### src/rtl/lockstep_pkg.sv
// Shared definitions for the dual-core lockstep controller.
// The optional LOCKSTEP_PERF_EN build adds a RUN-cycle counter in the top.
package lockstep_pkg;

    typedef enum logic [2:0] {
        ST_IDLE   = 3'd0,
        ST_HALT   = 3'd1,
        ST_SYNC   = 3'd2,
        ST_RESUME = 3'd3,
        ST_RUN    = 3'd4,
        ST_FAULT  = 3'd5
    } lockstep_state_e;

    // Lockstep control register location and its enable bit.
    localparam logic [31:0] LOCKSTEP_ADDRESS = 32'h10204400;
    localparam int          LOCKSTEP_EN_BIT  = 0;

endpackage

### src/rtl/lockstep_timeout_cnt.sv
// Halt-acknowledge timeout counter. It counts while enabled and flags
// expiry on the last cycle of a window of `limit` cycles.
// A limit of zero disables expiry entirely.
module lockstep_timeout_cnt
    import lockstep_pkg::*;
#(
    parameter int TIMEOUT_W = 8
) (
    input  logic                 clk_i,
    input  logic                 rst_ni,
    input  logic                 clr,
    input  logic                 en,
    input  logic [TIMEOUT_W-1:0] limit,
    output logic                 expired
);

    logic [TIMEOUT_W-1:0] cnt_q;

    // Count up while enabled; clear has priority.
    always_ff @(posedge clk_i or negedge rst_ni) begin
        if (!rst_ni) begin
            cnt_q <= '0;
        end else if (clr) begin
            cnt_q <= '0;
        end else if (en) begin
            cnt_q <= cnt_q + 1'b1;
        end
    end

    assign expired = (limit != '0) && (cnt_q == (limit - 1'b1));

endmodule

### src/rtl/lockstep_sequencer.sv
// Lockstep entry sequencer: halts both cores, pulses a synchronous reset,
// resumes them, then watches the comparator. Counted mismatches re-enter
// lockstep until the retry budget is spent, then the block parks in FAULT.
// Build option: define LOCKSTEP_PERF_EN to count cycles spent in RUN.
// All outputs come from the state register or other flops.
module lockstep_sequencer
    import lockstep_pkg::*;
#(
    parameter int TIMEOUT_W = 8,
    parameter int ERR_CNT_W = 8,
    parameter int MAX_RETRY = 3
) (
    input  logic                 clk_i,
    input  logic                 rst_ni,
    input  logic                 enable_i,
    input  logic [TIMEOUT_W-1:0] timeout_cfg_i,
    input  logic                 clr_err_i,
    input  logic [1:0]           halted_i,
    input  logic                 cmp_valid_i,
    input  logic                 cmp_mismatch_i,
    output logic [1:0]           halt_req_o,
    output logic                 sync_rst_o,
    output logic                 resume_o,
    output logic                 active_o,
    output logic                 err_irq_o,
    output logic                 fault_o,
    output logic [ERR_CNT_W-1:0] err_cnt_o,
    output logic [2:0]           state_o,
    output logic [31:0]          run_cycles_o
);

    localparam logic [ERR_CNT_W-1:0] MAX_RETRY_C = ERR_CNT_W'(MAX_RETRY);

    lockstep_state_e        state_q, state_d;
    logic [ERR_CNT_W-1:0]   err_cnt_q, err_inc;
    logic                   err_irq_q;
    logic                   mismatch_hit;
    logic                   timer_expired;

    // Timer restarts whenever we are outside HALT, so it reads 0 on entry.
    lockstep_timeout_cnt #(
        .TIMEOUT_W (TIMEOUT_W)
    ) u_timeout (
        .clk_i   (clk_i),
        .rst_ni  (rst_ni),
        .clr     (state_q != ST_HALT),
        .en      (state_q == ST_HALT),
        .limit   (timeout_cfg_i),
        .expired (timer_expired)
    );

    assign mismatch_hit = (state_q == ST_RUN) && cmp_valid_i && cmp_mismatch_i;
    assign err_inc      = (&err_cnt_q) ? err_cnt_q : err_cnt_q + 1'b1;

    // State register.
    always_ff @(posedge clk_i or negedge rst_ni) begin
        if (!rst_ni) begin
            state_q <= ST_IDLE;
        end else begin
            state_q <= state_d;
        end
    end

    // Next-state selection; the retry decision uses the pre-clear count.
    always_comb begin
        state_d = state_q;
        case (state_q)
            ST_IDLE:   if (enable_i) state_d = ST_HALT;
            ST_HALT: begin
                if (!enable_i)               state_d = ST_IDLE;
                else if (halted_i == 2'b11)  state_d = ST_SYNC;
                else if (timer_expired)      state_d = ST_FAULT;
            end
            ST_SYNC:   state_d = ST_RESUME;
            ST_RESUME: state_d = ST_RUN;
            ST_RUN: begin
                if (mismatch_hit)  state_d = (err_inc >= MAX_RETRY_C) ? ST_FAULT : ST_HALT;
                else if (!enable_i) state_d = ST_IDLE;
            end
            ST_FAULT:  if (clr_err_i) state_d = ST_IDLE;
            default:   state_d = ST_IDLE;
        endcase
    end

    // Mismatch counter and its interrupt pulse; clear beats a same-cycle count.
    always_ff @(posedge clk_i or negedge rst_ni) begin
        if (!rst_ni) begin
            err_cnt_q <= '0;
            err_irq_q <= 1'b0;
        end else begin
            err_irq_q <= mismatch_hit;
            if (clr_err_i)         err_cnt_q <= '0;
            else if (mismatch_hit) err_cnt_q <= err_inc;
        end
    end

    // Output decode from the registered state.
    always_comb begin
        halt_req_o = 2'b00;
        sync_rst_o = 1'b0;
        resume_o   = 1'b0;
        active_o   = 1'b0;
        fault_o    = 1'b0;
        case (state_q)
            ST_HALT:   halt_req_o = 2'b11;
            ST_SYNC: begin
                halt_req_o = 2'b11;
                sync_rst_o = 1'b1;
            end
            ST_RESUME: resume_o = 1'b1;
            ST_RUN:    active_o = 1'b1;
            ST_FAULT: begin
                halt_req_o = 2'b11;
                fault_o    = 1'b1;
            end
            default: ;
        endcase
    end

    assign err_irq_o = err_irq_q;
    assign err_cnt_o = err_cnt_q;
    assign state_o   = state_q;

`ifdef LOCKSTEP_PERF_EN
    logic [31:0] run_cnt_q;

    // RUN-cycle counter: wraps naturally, holds outside RUN, cleared with errors.
    always_ff @(posedge clk_i or negedge rst_ni) begin
        if (!rst_ni) begin
            run_cnt_q <= '0;
        end else if (clr_err_i) begin
            run_cnt_q <= '0;
        end else if (state_q == ST_RUN) begin
            run_cnt_q <= run_cnt_q + 32'd1;
        end
    end

    assign run_cycles_o = run_cnt_q;
`else
    assign run_cycles_o = 32'd0;
`endif

endmodule

### config.mk
export PLATFORM = asap7
export DESIGN_NAME = lockstep_sequencer
export DESIGN_NICKNAME = d
export VERILOG_FILES = /design/src/rtl/lockstep_pkg.sv /design/src/rtl/lockstep_timeout_cnt.sv /design/src/rtl/lockstep_sequencer.sv
export SDC_FILE = /design/constraint.sdc
export NUM_CORES = 1
export LEC_CHECK = 0
export ABC_AREA = 1
export ABC_CLOCK_PERIOD_IN_PS = 321
export BUFFER_PORTS_ARGS = -buffer_cell BUFx2_ASAP7_75t_R
export CORE_MARGIN = 1.5
export CORE_UTILIZATION = 40
export CORNER = BC
export CTS_CLUSTER_DIAMETER = 20
export DETAILED_ROUTE_END_ITERATION = 12
export PLACE_DENSITY = 0.63
export SYNTH_ARGS = -nofsm -noshare
export SYNTH_HDL_FRONTEND = slang
export SYNTH_HIERARCHICAL = 1
export SYNTH_MINIMUM_KEEP_SIZE = 0
export SYNTH_SLANG_ARGS = --single-unit
export TNS_END_PERCENT = 50
### constraint.sdc
# times in ps, capacitances in fF
create_clock -name clk_i -period 321 [get_ports clk_i]
set_input_delay 64.2 -clock clk_i [delete_from_list [all_inputs] [get_ports clk_i]]
set_output_delay 64.2 -clock clk_i [all_outputs]
set_load 1 [all_outputs]
### asap7_excerpts/config.mk
# Excerpt of asap7/config.mk
# The design's config.mk overrides what is set with ?=.
export DONT_USE_CELLS          = *x1p*_ASAP7* *xp*_ASAP7*
export DONT_USE_CELLS          += SDF* ICG*
export MIN_ROUTING_LAYER       ?= M2
export MIN_CLK_ROUTING_LAYER   ?= M4
export MAX_ROUTING_LAYER       ?= M7
### asap7_excerpts/tech.lef
# Excerpt of asap7/lef/asap7_tech_1x_201209.lef
LAYER M1
  TYPE ROUTING ;
  DIRECTION VERTICAL ;
  PITCH 0.036 ;
  WIDTH 0.018 ;
END M1
LAYER M2
  TYPE ROUTING ;
  DIRECTION HORIZONTAL ;
  WIDTH 0.018 ;
  PITCH 0.045 0.036 ;
END M2
LAYER M3
  TYPE ROUTING ;
  DIRECTION VERTICAL ;
  PITCH 0.036 ;
  WIDTH 0.018 ;
END M3
LAYER M4
  TYPE ROUTING ;
  DIRECTION HORIZONTAL ;
  PITCH 0.048 ;
  WIDTH 0.024 ;
END M4
LAYER M5
  TYPE ROUTING ;
  DIRECTION VERTICAL ;
  PITCH 0.048 ;
  WIDTH 0.024 ;
END M5
LAYER M6
  TYPE ROUTING ;
  DIRECTION HORIZONTAL ;
  PITCH 0.064 ;
  WIDTH 0.032 ;
END M6
LAYER M7
  TYPE ROUTING ;
  DIRECTION VERTICAL ;
  PITCH 0.064 ;
  WIDTH 0.032 ;
  TYPE ROUTING ;
  DIRECTION VERTICAL ;
END M7
# Excerpt of asap7/lef/asap7sc7p5t_28_R_1x_220121a.lef
SITE asap7sc7p5t
  CLASS CORE ;
  SIZE 0.054 BY 0.270 ;
END asap7sc7p5t
### asap7_excerpts/setRC.tcl
# Excerpt of asap7/setRC.tcl
# kohm/um and fF/um, for estimates until the routed wires are extracted.
set_layer_rc -layer M2 -resistance 4.62311E-02 -capacitance 1.84542E-01
set_layer_rc -layer M3 -resistance 3.63251E-02 -capacitance 1.53955E-01
set_layer_rc -layer M4 -resistance 2.03083E-02 -capacitance 1.89434E-01
set_layer_rc -layer M5 -resistance 1.93005E-02 -capacitance 1.71593E-01
set_layer_rc -layer M6 -resistance 1.18619E-02 -capacitance 1.76146E-01
set_layer_rc -layer M7 -resistance 1.25311E-02 -capacitance 1.47030E-01
set_wire_rc -signal -resistance 3.23151E-02 -capacitance 1.73323E-01
set_wire_rc -clock -resistance 5.13971E-02 -capacitance 1.44549E-01
### asap7_excerpts/cells.lib
/* Parts of the Liberty data used for synthesis and timing (excerpt, values as in the source). It
   holds, for a selection of cell families, the type with the most instances after synthesis (run
   1). Some cells of the worst setup path after layout (run 1) are included. Delay tables are given
   for some arcs of that path, cut to the rows and columns near its slews and loads. Of an arc's
   conditions, only those that set its delay on the path are kept. All files have the units and
   conditions of the first. Other cells, attributes and tables are omitted. */
/* asap7/lib/NLDM/asap7sc7p5t_AO_RVT_FF_nldm_211120.lib.gz */
library (asap7sc7p5t_AO_RVT_FF_nldm_211120) {
  delay_model : table_lookup;
  capacitive_load_unit (1,ff);
  leakage_power_unit : "1pW";
  time_unit : "1ps";
  voltage_unit : "1V";
  nom_temperature : 0;
  nom_voltage : 0.77;
  operating_conditions (PVT_0P77V_0C) {
    process : 1;
    temperature : 0;
    voltage : 0.77;
  }
  lu_table_template (delay_template_7x7_x1) {
    variable_1 : input_net_transition;
    variable_2 : total_output_net_capacitance;
  }
  cell (AO21x1_ASAP7_75t_R) {
    area : 0.08748;
    pin (Y) {
      direction : output;
      function : "(A1 * A2) + (B)";
      timing () {
        related_pin : "B";
        timing_sense : positive_unate;
        timing_type : combinational;
        when : "(!A1 * A2)";
        cell_rise (delay_template_7x7_x1) {
          index_1 ("5, 10, 20");
          index_2 ("0.72, 1.44");
          values ( \
            "10.343, 12.4777", \
            "11.8318, 13.9384", \
            "13.9533, 16.1035" \
          );
        }
      }
    }
    pin (A1) {
      direction : input;
      capacitance : 0.620008;
      rise_capacitance : 0.620008;
      fall_capacitance : 0.611597;
    }
    pin (A2) {
      direction : input;
      capacitance : 0.634173;
      rise_capacitance : 0.634173;
      fall_capacitance : 0.634001;
    }
    pin (B) {
      direction : input;
      capacitance : 0.634463;
      rise_capacitance : 0.626818;
      fall_capacitance : 0.634463;
    }
  }
}
/* asap7/lib/NLDM/asap7sc7p5t_INVBUF_RVT_FF_nldm_220122.lib.gz */
library (asap7sc7p5t_INVBUF_RVT_FF_nldm_211120) {
  lu_table_template (delay_template_7x7_x1) {
    variable_1 : input_net_transition;
    variable_2 : total_output_net_capacitance;
  }
  cell (BUFx2_ASAP7_75t_R) {
    area : 0.0729;
    leakage_power () {
      value : 86.9786;
    }
    pin (Y) {
      direction : output;
      function : "A";
      timing () {
        related_pin : "A";
        timing_sense : positive_unate;
        timing_type : combinational;
        cell_rise (delay_template_7x7_x1) {
          index_1 ("10, 20");
          index_2 ("1.44, 2.88");
          values ( \
            "14.375, 16.6819", \
            "17.1077, 19.4002" \
          );
        }
      }
    }
    pin (A) {
      direction : input;
      capacitance : 0.577042;
      rise_capacitance : 0.577042;
      fall_capacitance : 0.576706;
    }
  }
  cell (INVx1_ASAP7_75t_R) {
    area : 0.04374;
    leakage_power () {
      value : 32.6162;
    }
    pin (Y) {
      direction : output;
      function : "!A";
      timing () {
        related_pin : "A";
        timing_sense : negative_unate;
        timing_type : combinational;
        cell_rise (delay_template_7x7_x1) {
          index_1 ("20, 40");
          index_2 ("2.88, 5.76, 11.52");
          values ( \
            "16.0743, 23.6779, 38.7117", \
            "21.4407, 30.6086, 45.8807" \
          );
        }
      }
    }
    pin (A) {
      direction : input;
      capacitance : 0.683716;
      rise_capacitance : 0.683678;
      fall_capacitance : 0.683716;
    }
  }
}
/* asap7/lib/NLDM/asap7sc7p5t_SIMPLE_RVT_FF_nldm_211120.lib.gz */
library (asap7sc7p5t_SIMPLE_RVT_FF_nldm_250407) {
  lu_table_template (delay_template_7x7) {
    variable_1 : input_net_transition;
    variable_2 : total_output_net_capacitance;
  }
  cell (AND3x1_ASAP7_75t_R) {
    area : 0.08748;
    pin (Y) {
      direction : output;
      function : "(A * B * C)";
      timing () {
        related_pin : "A";
        timing_sense : positive_unate;
        timing_type : combinational;
        cell_rise (delay_template_7x7) {
          index_1 ("20, 40");
          index_2 ("1.44, 2.88");
          values ( \
            "22.4517, 26.9087", \
            "25.891, 30.4629" \
          );
        }
      }
    }
    pin (A) {
      direction : input;
      capacitance : 0.653322;
      rise_capacitance : 0.652422;
      fall_capacitance : 0.653322;
    }
    pin (B) {
      direction : input;
      capacitance : 0.612447;
      rise_capacitance : 0.612447;
      fall_capacitance : 0.601276;
    }
    pin (C) {
      direction : input;
      capacitance : 0.645417;
      rise_capacitance : 0.645417;
      fall_capacitance : 0.633478;
    }
  }
  cell (NAND2x1_ASAP7_75t_R) {
    area : 0.08748;
    cell_leakage_power : 73.0228;
    leakage_power () {
      value : 73.0228;
    }
    pin (Y) {
      direction : output;
      function : "(!A) + (!B)";
    }
    pin (A) {
      direction : input;
      capacitance : 1.07898;
      rise_capacitance : 1.07898;
      fall_capacitance : 1.04531;
    }
    pin (B) {
      direction : input;
      capacitance : 1.08055;
      rise_capacitance : 1.07894;
      fall_capacitance : 1.08055;
    }
  }
}
/* asap7/lib/NLDM/asap7sc7p5t_SEQ_RVT_FF_nldm_220123.lib */
library (asap7sc7p5t_SEQ_RVT_FF_nldm_220123) {
  lu_table_template (delay_template_7x7) {
    variable_1 : input_net_transition;
    variable_2 : total_output_net_capacitance;
  }
  cell (DFFASRHQNx1_ASAP7_75t_R) {
    area : 0.37908;
    pin (QN) {
      direction : output;
      function : "IQN";
      timing () {
        related_pin : "CLK";
        timing_sense : non_unate;
        timing_type : rising_edge;
        cell_fall (delay_template_7x7) {
          index_1 ("20, 40, 80");
          index_2 ("2.88, 5.76");
          values ( \
            "51.0991, 60.73", \
            "55.2367, 64.8754", \
            "60.7485, 70.3828" \
          );
        }
      }
    }
    pin (CLK) {
      direction : input;
      capacitance : 0.503152;
      rise_capacitance : 0.503152;
      fall_capacitance : 0.502958;
    }
    pin (D) {
      direction : input;
      capacitance : 0.623429;
      rise_capacitance : 0.623429;
      fall_capacitance : 0.620511;
    }
    pin (RESETN) {
      direction : input;
      capacitance : 0.802909;
      rise_capacitance : 0.802909;
      fall_capacitance : 0.800303;
    }
    pin (SETN) {
      direction : input;
      capacitance : 1.16446;
      rise_capacitance : 1.16211;
      fall_capacitance : 1.16446;
    }
    ff (IQN,IQNN) {
      clear : "!SETN";
      clocked_on : "CLK";
      next_state : "!D";
      preset : "!RESETN";
    }
  }
}
=== Yosys cells after proc, flatten, opt, wreduce, memory -nomap -nowiden ===
Index checks and enable logic that the tools add are counted.

* Muxes and demuxes: 19
* Equal/unequal tests: 12
* Reduce and logical (&&, ||, !) cells: 10
* $add $sub $neg: 3
* Magnitude comparators: 1

{| class="wikitable"
|+ Operators with widths
! cell !! count
|-
| 8-bit 2-to-1 mux || 5
|-
| 3-bit 2-to-1 mux || 8
|-
| 3-bit case mux with 6 select lines || 1
|-
| 8-bit by 1-bit adder with 8-bit output, second input constant || 2
|-
| 8-bit equality test || 1
|-
| 8-bit by 2-bit >= comparator with 1-bit output, second input constant || 1
|-
| 8-bit AND reduction || 1
|-
| 8-bit nonzero test || 1
|-
| 8-bit by 1-bit subtractor with 8-bit output, second input constant || 1
|-
| 3-bit by 2-bit equality test with 1-bit output, second input constant || 2
|-
| 3-bit equality test, second input constant || 2
|-
| 1-bit 2-to-1 mux || 4
|-
| 2-bit inequality test, second input constant || 2
|-
| 4-bit inequality test, second input constant || 1
|-
| 4-bit AND reduction || 1
|-
| 2-bit nonzero test || 2
|-
| 3-bit by 1-bit equality test with 1-bit output, second input constant || 1
|-
| 1-bit logical AND || 3
|-
| 3-bit zero test || 1
|-
| 3-bit by 1-bit inequality test with 1-bit output, second input constant || 1
|-
| 3-bit inequality test, second input constant || 1
|-
| 3-bit OR reduction || 1
|-
| 2-bit equality test, second input constant || 1
|-
| 2-bit 2-to-1 mux || 1
|}

* Word-level logic and storage cells: 49
* Bits of input ports: 16
* Bits in registers: 20
* Output and inout port bits: 50

=== Longest topological paths before layout ===
Gate-level depths: netlist (run 1).

* Depth in word-level cells: 7
* Mapped depth: 11

=== By module ===
The synthesis (run 1) kept the hierarchy.

{| class="wikitable"
|+ Modules (own cells, without submodules)
! module !! times used !! seq. area each (um^2) !! area an instance (um^2) !! cells an instance
|-
| lockstep_sequencer || 1 || 4.549 || 15.805 || 136
|-
| lockstep_timeout_cnt || 1 || 3.033 || 11.970 || 94
|}

=== Least setup slack after synthesis (run 1) ===
No wires, ideal clock.

* Kind: input -> register
* Start point: input port timeout_cfg_i[2]
* End point: register state_q[2], in the netlist state_o[2]
* Data arrival time: 211.0 ps
* Library setup time: 15.0 ps
* Path slack: 95.0 ps
* Stages: 11
* Buffers on the path: 0
* Path through: INVx1 > NAND2x2 > INVx2 > NAND2x1 > NAND2x1 > XNOR2x1 > NOR3x2 > OR3x2 > NAND2x2 > NOR2x1 > AOI21x1

* Word-level cells in the longest chain between the ends: 5
* Elaborated cells between the ends (all ways): 6

{| class="wikitable"
|+ Ends and longest elaborated chain
! what !! line !! source
|-
| start, declared || lockstep_sequencer.sv:16 || <nowiki>input logic [TIMEOUT_W-1:0] timeout_cfg_i,</nowiki>
|-
| 8-bit by 1-bit subtractor with 8-bit output || lockstep_timeout_cnt.sv:30 || <nowiki>assign expired = (limit != '0) && (cnt_q == (limit - 1'b1));</nowiki>
|-
| 8-bit equality test || lockstep_timeout_cnt.sv:30 ||
|-
| 1-bit logical AND * || lockstep_timeout_cnt.sv:30 ||
|-
| net timer_expired || lockstep_sequencer.sv:38 || <nowiki>logic timer_expired;</nowiki>
|-
| 4-bit inequality test (no source line) * || -- ||
|-
| 4-bit AND reduction (no source line) * || -- ||
|-
| end signal, assigned || lockstep_sequencer.sv:60 || <nowiki>state_q <= state_d;</nowiki>
|-
| end, declared || lockstep_sequencer.sv:34 || <nowiki>lockstep_state_e state_q, state_d;</nowiki>
|}

The timed path passes the listed nets; every way through them passes the cells marked *.
A chain may end at the register's enable or synchronous reset.

=== Worst setup path in the final report (run 1) ===
* Start point: register state_q[1], in the netlist state_o[1]
* End point: output port halt_req_o[1]

* Word-level cells in the longest chain between the ends: 3
* Elaborated cells between the ends (all ways): 5

{| class="wikitable"
|+ Ends and longest elaborated chain
! what !! line !! source
|-
| 3-bit equality test, or another cell as far along || lockstep_sequencer.sv:104 || <nowiki>case (state_q)</nowiki>
|-
| 3-bit OR reduction (no source line) * || -- ||
|-
| 2-bit 2-to-1 mux * || lockstep_sequencer.sv:104 ||
|-
| end, declared || lockstep_sequencer.sv:21 || <nowiki>output logic [1:0] halt_req_o,</nowiki>
|}

Mark *: on every way between the ends. The rest lies on a longest branch, timed or not.

=== The excerpt's cells in the synthesized netlist (run 1) ===
{| class="wikitable"
|+ Instances and area
! cell !! count !! area (um^2)
|-
| BUFx2 || 34 || 2.479
|-
| INVx1 || 30 || 1.312
|-
| NAND2x1 || 23 || 2.012
|-
| DFFASRHQNx1 || 20 || 7.582
|-
| AO21x1 || 8 || 0.700
|-
| AND3x1 || 6 || 0.525
|-
| other types (34) || 109 || 13.166
|-
| all cells || 230 || 27.775
|}

=== Worst setup path after layout (run 1), arc by arc ===
With extracted wires. A load is pins plus wire; the timer also models wire resistance, so a delay can differ from the table's value at that load.

* Kind: register -> output
* Launch clock arrival: 33.4 ps

{| class="wikitable"
|+ Arcs
! cell !! pins !! transitions !! wire delay to the input (ps) !! input slew (ps) !! fanout !! output load (fF) !! arc delay (ps)
|-
| DFFASRHQNx1 || CLK->QN || rise->fall || 0.0 || 24.3 || 4 || 4.39 || 56.8
|-
| INVx1 || A->Y || fall->rise || 0.4 || 36.0 || 4 || 2.96 || 20.5
|-
| AND3x1 || A->Y || rise->rise || 0.2 || 26.0 || 3 || 2.10 || 25.5
|-
| AO21x1 || B->Y || rise->rise || 0.2 || 18.1 || 2 || 1.41 || 15.5
|-
| BUFx2 || A->Y || rise->rise || 0.2 || 12.2 || 1 || 1.23 || 14.6
|}

* Data arrival time: 167.4 ps
* Data required time: 256.8 ps
* Path slack: 89.4 ps

==> impl_metrics.json, run 1 <==
{
  "whs_ps": 32.8,
  "cts.sinks": 20,
  "cts-hold-fix-buffers": 0,
  "r2r_start": "u_timeout/cnt_q[1]",
  "cp.required_ps": 257,
  "switchingPower_mw": 0.158,
  "power.density_mw_per_mm2": 10600,
  "critPathArrivalTime_ps": 167,
  "max-slew-margin-rel_pct": 79.6,
  "drv_cap": 0,
  "reg2reg_slack_ps": 96,
  "io_pins": 66,
  "drt-wirelength-per-cell_um": 1.44,
  "dp_hpwl_um": 427,
  "fin_util_pct": 47.0,
  "die_area_um2": 128,
  "finalSetupViolations": 0,
  "hold_class": "input pin to asynchronous set/reset pin",
  "cts_tree": "built",
  "die_w_um": 11.3,
  "clk_pin_slew_worst_paths_ps": 28,
  "internal_power_mw": 0.178,
  "drc": 0,
  "gp_congestion": 0.498,
  "p_total_mw": 0.336,
  "clock.fmax_ghz": 4.32,
  "rsz0062_at_grt": "no",
  "dp_slack_ps": 64.8,
  "p_comb_share_pct": 55.4,
  "drive_above_1_share_pct": 31.2,
  "syn_area_per_cell_um2": 0.121,
  "slew_viol_final": 0,
  "io_buffer_count": 33,
  "nNetsFinal": 296,
  "tightest_slew_ps": 65.2,
  "seq_power_share_pct": 27.8,
  "first_pass_iters": 2,
  "cp-startpoint": "state_o[1]",
  "vias": 1786,
  "cts_resized": 0,
  "yosys.area.top_type_share_pct": 27.3,
  "switching_share_pct": 47.0,
  "yosysSeqAreaShare_pct": 27.3,
  "drt-total-wl_um": 487,
  "leakagePower_nw": 15.7,
  "peakVddDrop_v": 0.00327,
  "clock_skew_ps": 4.32,
  "die_h_um": 11.3,
  "cp_max_fo": 4,
  "htreeDepth": 1,
  "n_antenna_cell": 0,
  "hold_viol_final": 0,
  "gr-total-overflow": 0,
  "tns_ps": 0,
  "period_share_pct": 72.1,
  "synth_area_leaders": "DFFASRHQNx1, BUFx2, NAND2x1",
  "synth_flop_cell": "DFFASRHQNx1",
  "root_buffer": "BUFx2",
  "yosysWarnings": 33,
  "grt_max_degree": 21,
  "crit_end": "halt_req_o[1]",
  "drtAntennaViolNets": 0,
  "cp-start-kind": "flop",
  "most-common-layout-cells": "BUFx2, TIELOx1, INVx1, NAND2x1",
  "clkPwrFrac_pct": 16.8,
  "syn2layout_area_growth_pct": 14.0,
  "num_rows": 30,
  "setup_ws_ps": 89.4,
  "yosysTopAreaCell": "DFFASRHQNx1",
  "layout_commonest_cell": "BUFx2",
  "drtIter0Drc": 8,
  "syn_inst": 230,
  "core_um2": 67.4,
  "start_util_pct": 41.2,
  "reg2reg_depth": 11,
  "yosys_register_bits": 20,
  "vias_per_cell": 5.27,
  "min_period_ps": 232,
  "worst-setup-path-type": "flop to output pin",
  "status": "finished, final reports clean",
  "grt_use_total_pct": 4.68,
  "clk_path_buf_depth": 2,
  "async_reset_ff_share_pct": 100,
  "grt_pass1_wl_um": 768,
  "numCtsBuffers": 3,
  "postCtsSetupRepairBufs": 0,
  "grt_pass1_vias": 1714,
  "r2r_end": "state_o[2]",
  "ys_types": 40,
  "clk_latency_ps": 35,
  "worstSetupEndpointType": "output pin",
  "syn-cell-area_um2": 27.8
}
-- cell type report --
| type | count | area [µm²] |
|---|---|---|
| Inverter | 38 | 1.90 |
| Tap cell | 60 | 1.75 |
| Tie cell | 52 | 2.27 |
| Sequential cell | 20 | 7.58 |
| Clock buffer | 4 | 0.394 |
| Fill cell | 417 | 35.7 |
| Multi-Input combinational cell | 132 | 15.4 |
| Timing Repair Buffer | 33 | 2.41 |
-- worst max-delay path: stages (launching register included) --
cell and delay [ps]:
DFFASRHQNx1 57, INVx1 21, AND3x1 25, AO21x1 16
BUFx2 15
-- power by group through the flow --
stage	Clock, mW	Sequential, mW	Combinational [mW]
final	0.0565	0.0931	0.186
after global routing	0.0603	0.0944	0.197
after CTS	0.0578	0.0933	0.188
after detailed placement	0	0.0950	0.188
after global placement	0	0.0953	0.187
after floorplan	0	0.0914	0.169
-- stage by stage --
step	cell area (µm²)	std cells
6_report	31.7	339
5_1_grt	31.7	339
4_1_cts	31.7	339
3_5_place_dp	31.3	335
3_3_place_gp	31.3	335
2_1_floorplan	29.9	279
-- synthesized netlist by cell type (all sizes together), types with 3 or more instances --
master and n:
AO21 8, AND3 7, NAND2 30, NAND3 3, NOR3 6, AND2 7
OAI21 10, OA21 6, DFFASRHQN 20, NOR2 24, AOI21 9, OAI22 4
BUF 37, XOR2 6, INV 38
-- sequential cells by signal (all words and copies together) (netlist names) --
name,cells
err_cnt_o,8
state_o,3
err_irq_o,1
u_timeout/cnt_q,8
-- kinds of logic (layout without fill, tap and decap cells) --
group | after synthesis | after routing | synth area share [%]
AO/OA/AOI/OAI | 43 | 43 | 17.8
XOR/XNOR | 8 | 8 | 4.72
buffers and inverters | 75 | 75 | 16.9
flip-flops | 20 | 20 | 27.3
other | 3 | 52 | 0.472
AND/OR/NAND/NOR | 81 | 81 | 32.8
-- how the worst min path moves through the flow --
stage	startpoint	to	slack, ps	cells past startpoint
2_1_floorplan	err_cnt_o[3]	err_cnt_o[3]	42	1
3_3_place_gp	err_cnt_o[4]	err_cnt_o[4]	45	1
3_5_place_dp	err_cnt_o[4]	err_cnt_o[4]	46	1
4_1_cts	rst_ni	err_cnt_o[1]	34	1
5_1_grt	rst_ni	err_cnt_o[1]	33	1
6_report	rst_ni	err_cnt_o[1]	33	1
-- layer usage --
layer	up-vias	global-route usage, %	wire length (µm)
M4	32	2.52	55
M1	725	-	-
M7	-	0	0
M2	933	10.1	189
M3	96	8.63	213
M5	0	1.78	28
M6	0	0	0
Note: power is estimated with default switching activity, not from simulation.
==> inputs of run 2 (changes only) <==
--- a/config.mk
+++ b/config.mk
@@ -5,15 +5,15 @@
 export SDC_FILE = /design/constraint.sdc
 export NUM_CORES = 1
 export LEC_CHECK = 0
-export ABC_AREA = 1
-export ABC_CLOCK_PERIOD_IN_PS = 321
+export ABC_AREA = 0
+export ABC_CLOCK_PERIOD_IN_PS = 230
 export BUFFER_PORTS_ARGS = -buffer_cell BUFx2_ASAP7_75t_R
 export CORE_MARGIN = 1.5
 export CORE_UTILIZATION = 40
 export CORNER = BC
 export CTS_CLUSTER_DIAMETER = 20
 export DETAILED_ROUTE_END_ITERATION = 12
-export PLACE_DENSITY = 0.63
+export PLACE_DENSITY = 0.66
 export SYNTH_ARGS = -nofsm -noshare
 export SYNTH_HDL_FRONTEND = slang
 export SYNTH_HIERARCHICAL = 1
==> constraint.sdc (replaced) <==
# times in ps, capacitances in fF
create_clock -name clk_i -period 230 [get_ports clk_i]
set_input_delay 46 -clock clk_i [delete_from_list [all_inputs] [get_ports clk_i]]
set_output_delay 46 -clock clk_i [all_outputs]
set_load 1 [all_outputs]
==> impl_metrics.json, run 2 <==
{
  "vias_per_cell": 5.74,
  "io_pins": 66,
  "synthAdderAreaFrac_pct": 0,
  "finalSetupViolations": 0,
  "cts_resized": 0,
  "synth-compound-area-share_pct": 16.3,
  "cp_slowest_cell": "DFFASRHQNx1",
  "layout_commonest_cell": "BUFx2",
  "drive_above_1_share_pct": 36.6,
  "clk_latency_ps": 34,
  "first_pass_iters": 4,
  "nNetsFinal": 255,
  "switching_share_pct": 41.9,
  "numCtsBuffers": 3,
  "tns_ps": 0,
  "drt-total-wl_um": 440,
  "cts-hold-fix-buffers": 0,
  "grt_use_total_pct": 4.84,
  "crit_family": "flip-flops",
  "core_um2": 54.3,
  "status": "finished, final reports clean",
  "synthSimpleGateAreaFrac_pct": 26.6,
  "whs_ps": 15.3,
  "grt_max_degree": 21,
  "postCtsSetupRepairBufs": 0,
  "yosysTopAreaCell": "DFFASRHQNx1",
  "synth_area_leaders": "DFFASRHQNx1, BUFx2, AND3x1",
  "vias": 1676,
  "syn-cell-area_um2": 22.4,
  "hold_class": "input pin to asynchronous set/reset pin",
  "cpPeakStageDelay_ps": 59,
  "yosys_register_bits": 20,
  "root_buffer": "BUFx2",
  "fillers": 333,
  "switchingPower_mw": 0.166,
  "htreeDepth": 1,
  "drv_cap": 0,
  "worstSetupEndpointType": "output pin",
  "seq_power_share_pct": 27.4,
  "tightest_slew_ps": 67.0,
  "clk_path_buf_depth": 2,
  "slew_viol_final": 0,
  "gp_congestion": 0.515,
  "power.density_mw_per_mm2": 14900,
  "period_share_pct": 92.8,
  "drtAntennaViolNets": 0,
  "peakVddDrop_v": 0.00353,
  "worst-setup-path-type": "flop to output pin",
  "min_period_ps": 213,
  "die_area_um2": 110,
  "grt_pass1_vias": 1539,
  "synth.cells.most_frequent": "BUFx2, DFFASRHQNx1, INVx1, AND3x1",
  "syn_inst": 183,
  "path_buf_inv": 2,
  "die_w_um": 10.5,
  "clk_pin_slew_worst_paths_ps": 25,
  "cp.required_ps": 184,
  "gr-total-overflow": 0,
  "hold_viol_final": 0,
  "synth_flop_cell": "DFFASRHQNx1",
  "synth-xor-area-share_pct": 5.73,
  "crit_chain": "INVx2 -> AND3x1 -> AO21x1 -> BUFx2",
  "p_comb_share_pct": 53.0,
  "cts.sinks": 20,
  "rsz0062_at_grt": "no",
  "yosys.area.top_type_share_pct": 33.9,
  "io_buffer_count": 33,
  "drt-wirelength-per-cell_um": 1.51,
  "ys_types": 35,
  "regArea_um2": 7.58,
  "synth_comb_area_leader": "simple AND/OR/NAND/NOR gates",
  "clock.fmax_ghz": 4.69,
  "clock_skew_ps": 2.66,
  "num_rows": 27,
  "cp-start-kind": "flop",
  "yosysWarnings": 33,
  "yosysSeqAreaShare_pct": 33.9,
  "drc": 0,
  "syn_area_per_cell_um2": 0.122,
  "critPathArrivalTime_ps": 167,
  "async_reset_ff_share_pct": 100,
  "cp_max_fo": 6,
  "syn2layout_area_growth_pct": 19.0,
  "yosys.cell_count.top_type": "BUFx2",
  "drtIter0Drc": 22,
  "leakagePower_nw": 13.6,
  "most-common-layout-cells": "BUFx2, TIELOx1, DFFASRHQNx1, TIEHIx1, INVx1",
  "max-slew-margin-rel_pct": 79.1,
  "internal_power_mw": 0.231,
  "grt_pass1_wl_um": 714,
  "dp_hpwl_um": 369,
  "multi_input_area_um2": 10.9,
  "n_antenna_cell": 0,
  "die_h_um": 10.5,
  "clkPwrFrac_pct": 19.6,
  "cts_tree": "built",
  "start_util_pct": 41.2
}
run 2: final cells by class:
class                           count  area share [%]
Tie cell                           52            8.53
Inverter                           20            3.72
Multi-Input combinational cell    103            40.9
Sequential cell                    20            28.4
Tap cell                           54            5.91
Timing Repair Buffer               39            11.0
Clock buffer                        4            1.48
run 2: path summary, 6_finish.rpt:
kind                              startpoint            endpoint  slack (ps)  cells past startpoint
worst max-delay path              state_o[1]       halt_req_o[1]          17                      4
worst min-delay path                  rst_ni           err_irq_o          15                      1
worst max register to register    state_o[0]  u_timeout/cnt_q[7]          19                      7
worst min register to register  err_cnt_o[7]        err_cnt_o[6]          43                      1
max in group asynchronous             rst_ni  u_timeout/cnt_q[7]         198                      1
min in group clk_i                 clr_err_i        err_cnt_o[6]          27                      3
run 2: power groups by stage:
stage | logic [mW] | registers (mW) | clock network (mW)
3_5_place_dp | 0.210 | 0.112 | 0
2_1_floorplan | 0.162 | 0.117 | 0
6_report | 0.211 | 0.109 | 0.0780
5_1_grt | 0.223 | 0.109 | 0.0828
3_3_place_gp | 0.210 | 0.111 | 0
4_1_cts | 0.211 | 0.109 | 0.0790
run 2: cell families after synthesis:
| logic type | Yosys count |
|---|---|
| AO/OA/AOI/OAI | 34 |
| flip-flops | 20 |
| XOR/XNOR | 8 |
| other | 3 |
| buffers and inverters | 57 |
| AND/OR/NAND/NOR | 61 |
run 2: through the flow:
step | setup WS [ps] | instance area, µm² | std cells | util, % | power [mW]
after floorplan | 19.1 | 24.5 | 232 | - | 0.278
after global routing | 10.2 | 26.7 | 292 | 49.1 | 0.415
after global placement | 15.7 | 26.3 | 288 | 48.3 | 0.322
after CTS | 16.1 | 26.7 | 292 | 49.1 | 0.399
final | 16.6 | 26.7 | 292 | 49.1 | 0.397
after detailed placement | 13.2 | 26.3 | 288 | 48.3 | 0.322
run 2: worst reg2reg max path: stages (launching register included):
cell and delay [ps]:
DFFASRHQNx1 51, INVx3 11, AND3x1 22, INVx1 17
NOR2x1 19, OR5x1 39, XOR2x2 28, AND2x4 13
run 2: per-layer routing:
layer | wire length [µm] | global-route usage (%) | vias up | part of all wire, %
M7 | 0 | 0 | - | 0
M6 | 0 | 0 | 0 | 0
M5 | 30 | 2.49 | 0 | 6.8
M4 | 43 | 1.79 | 34 | 9.8
M3 | 185 | 8.33 | 116 | 42
M2 | 181 | 11.3 | 881 | 41
M1 | - | - | 645 | -
==> inputs of run 3 (changes only) <==
--- a/config.mk
+++ b/config.mk
@@ -5,7 +5,7 @@
 export SDC_FILE = /design/constraint.sdc
 export NUM_CORES = 1
 export LEC_CHECK = 0
-export ABC_AREA = 0
+export ABC_AREA = 1
 export ABC_CLOCK_PERIOD_IN_PS = 230
 export BUFFER_PORTS_ARGS = -buffer_cell BUFx2_ASAP7_75t_R
 export CORE_MARGIN = 1.5
@@ -13,7 +13,7 @@
 export CORNER = BC
 export CTS_CLUSTER_DIAMETER = 20
 export DETAILED_ROUTE_END_ITERATION = 12
-export PLACE_DENSITY = 0.66
+export PLACE_DENSITY = 0.63
 export SYNTH_ARGS = -nofsm -noshare
 export SYNTH_HDL_FRONTEND = slang
 export SYNTH_HIERARCHICAL = 1
==> impl_metrics.json, run 3 (same netlist as run 1, synthesis figures left out) <==
{
  "max-slew-margin-rel_pct": 79.7,
  "wl_m2_um": 194,
  "drt-wirelength-per-cell_um": 1.40,
  "hold_viol_final": 0,
  "worst-setup-path-type": "flop to flop",
  "grt_use_total_pct": 4.76,
  "clock.fmax_ghz": 4.65,
  "clk_path_buf_depth": 2,
  "worstSetupEndpointType": "flop",
  "cp-start-kind": "flop",
  "cts-hold-fix-buffers": 0,
  "drc": 0,
  "nNetsFinal": 306,
  "layout_commonest_cell": "BUFx2",
  "cp_common_cell": "NAND2x1",
  "drtAntennaViolNets": 0,
  "min_period_ps": 215,
  "die_w_um": 11.3,
  "final_area_um2": 32.4,
  "start_util_pct": 41.2,
  "wl_m4_um": 49,
  "clock_skew_ps": 3.18,
  "drive_above_1_share_pct": 33.6,
  "hold_class": "input pin to asynchronous set/reset pin",
  "grt_max_degree": 21,
  "grt_pass1_vias": 1783,
  "die_area_um2": 128,
  "power.density_mw_per_mm2": 14600,
  "finalSetupViolations": 0,
  "setup_ws_ps": 14.8,
  "leakagePower_nw": 16.6,
  "cts_resized": 0,
  "io_pins": 66,
  "dp_hpwl_um": 430,
  "fin_util_pct": 48.2,
  "tns_ps": 0,
  "die_h_um": 11.3,
  "peakVddDrop_v": 0.00329,
  "drv_cap": 0,
  "most-common-layout-cells": "BUFx2, TIELOx1, INVx1, NAND2x1",
  "p_total_mw": 0.472,
  "status": "finished, final reports clean",
  "core_um2": 67.4,
  "clk_pin_slew_worst_paths_ps": 28,
  "io_buffer_count": 33,
  "tightest_slew_ps": 64.8,
  "rsz0062_at_grt": "no",
  "syn2layout_area_growth_pct": 16.8,
  "n_antenna_cell": 0,
  "dp_slack_ps": -4.60,
  "gp_congestion": 0.503,
  "gr-total-overflow": 0,
  "num_rows": 30,
  "first_pass_iters": 2,
  "dp.cells": 345,
  "htreeDepth": 1,
  "cts_tree": "built",
  "postCtsSetupRepairBufs": 0,
  "clk_latency_ps": 35,
  "drt-total-wl_um": 488,
  "dpl_cell_area_um2": 32.1,
  "drtIter0Drc": 20,
  "whs_ps": 13.9,
  "cts.sinks": 20,
  "stdcell_count": 349,
  "cp.required_ps": 253,
  "root_buffer": "BUFx2",
  "grt_pass1_wl_um": 787,
  "vias": 1796,
  "crit_chain": "XOR2x2 -> NAND2x1 -> NAND2x1 -> AOI21x1 -> NAND2x1 -> NOR3x2 -> OR3x2 -> NAND2x2 -> NOR2x1 -> AOI21x1",
  "crit_family": "simple AND/OR/NAND/NOR gates",
  "cp_slowest_cell": "DFFASRHQNx1",
  "vias_per_cell": 5.15,
  "period_share_pct": 93.6,
  "cp_max_fo": 3,
  "path_buf_inv": 0,
  "route.m3.wl_um": 218,
  "slew_viol_final": 0,
  "critPathArrivalTime_ps": 238,
  "numCtsBuffers": 3,
  "cpPeakStageDelay_ps": 53
}
-- run 3: changes by cell type in the layout (fill, tap and decap cells not counted), sizes merged, moves of 6 or more --
cell,change
AND3,-7
INV,+19
NOR3,+6
AOI21,+8
NAND2,+23
NOR2,+17
OR4,-9
-- run 3: final cells by class --
type | count | area, µm²
multi-input combinational | 132 | 15.4
clock inverter | 1 | 0.0729
fill | 408 | 34.9
tap | 60 | 1.75
inverter | 38 | 1.90
timing repair buffer | 43 | 3.28
sequential | 20 | 7.58
tie | 52 | 2.27
clock buffer | 3 | 0.219
-- run 3: final timing paths --
kind,start,endpoint,slack [ps],depth (start not counted)
min in group clk_i,clr_err_i,err_cnt_o[7],33,3
max in group asynchronous,rst_ni,state_o[0],200,1
max,u_timeout/cnt_q[5],state_o[2],15,10
min reg2reg,err_cnt_o[3],err_cnt_o[3],46,1
min,rst_ni,err_cnt_o[0],14,1
max reg2reg,u_timeout/cnt_q[5],state_o[2],15,10
-- run 3: power by group --
group          leakage (nW)  switching (mW)  internal (mW)
Clock                 0.179          0.0445         0.0203
Sequential             2.03          0.0261          0.102
Combinational          14.4           0.156          0.123
-- run 3: per-layer routing --
metal / vias to the layer above / GRT usage, % / share of wire (%)
M4: 34 / 2.14 / 10
M2: 928 / 10.6 / 40
M7: - / 0 / 0
M1: 746 / - / -
M3: 88 / 8.75 / 45
M6: 0 / 0 / 0
M5: 0 / 1.85 / 5.3
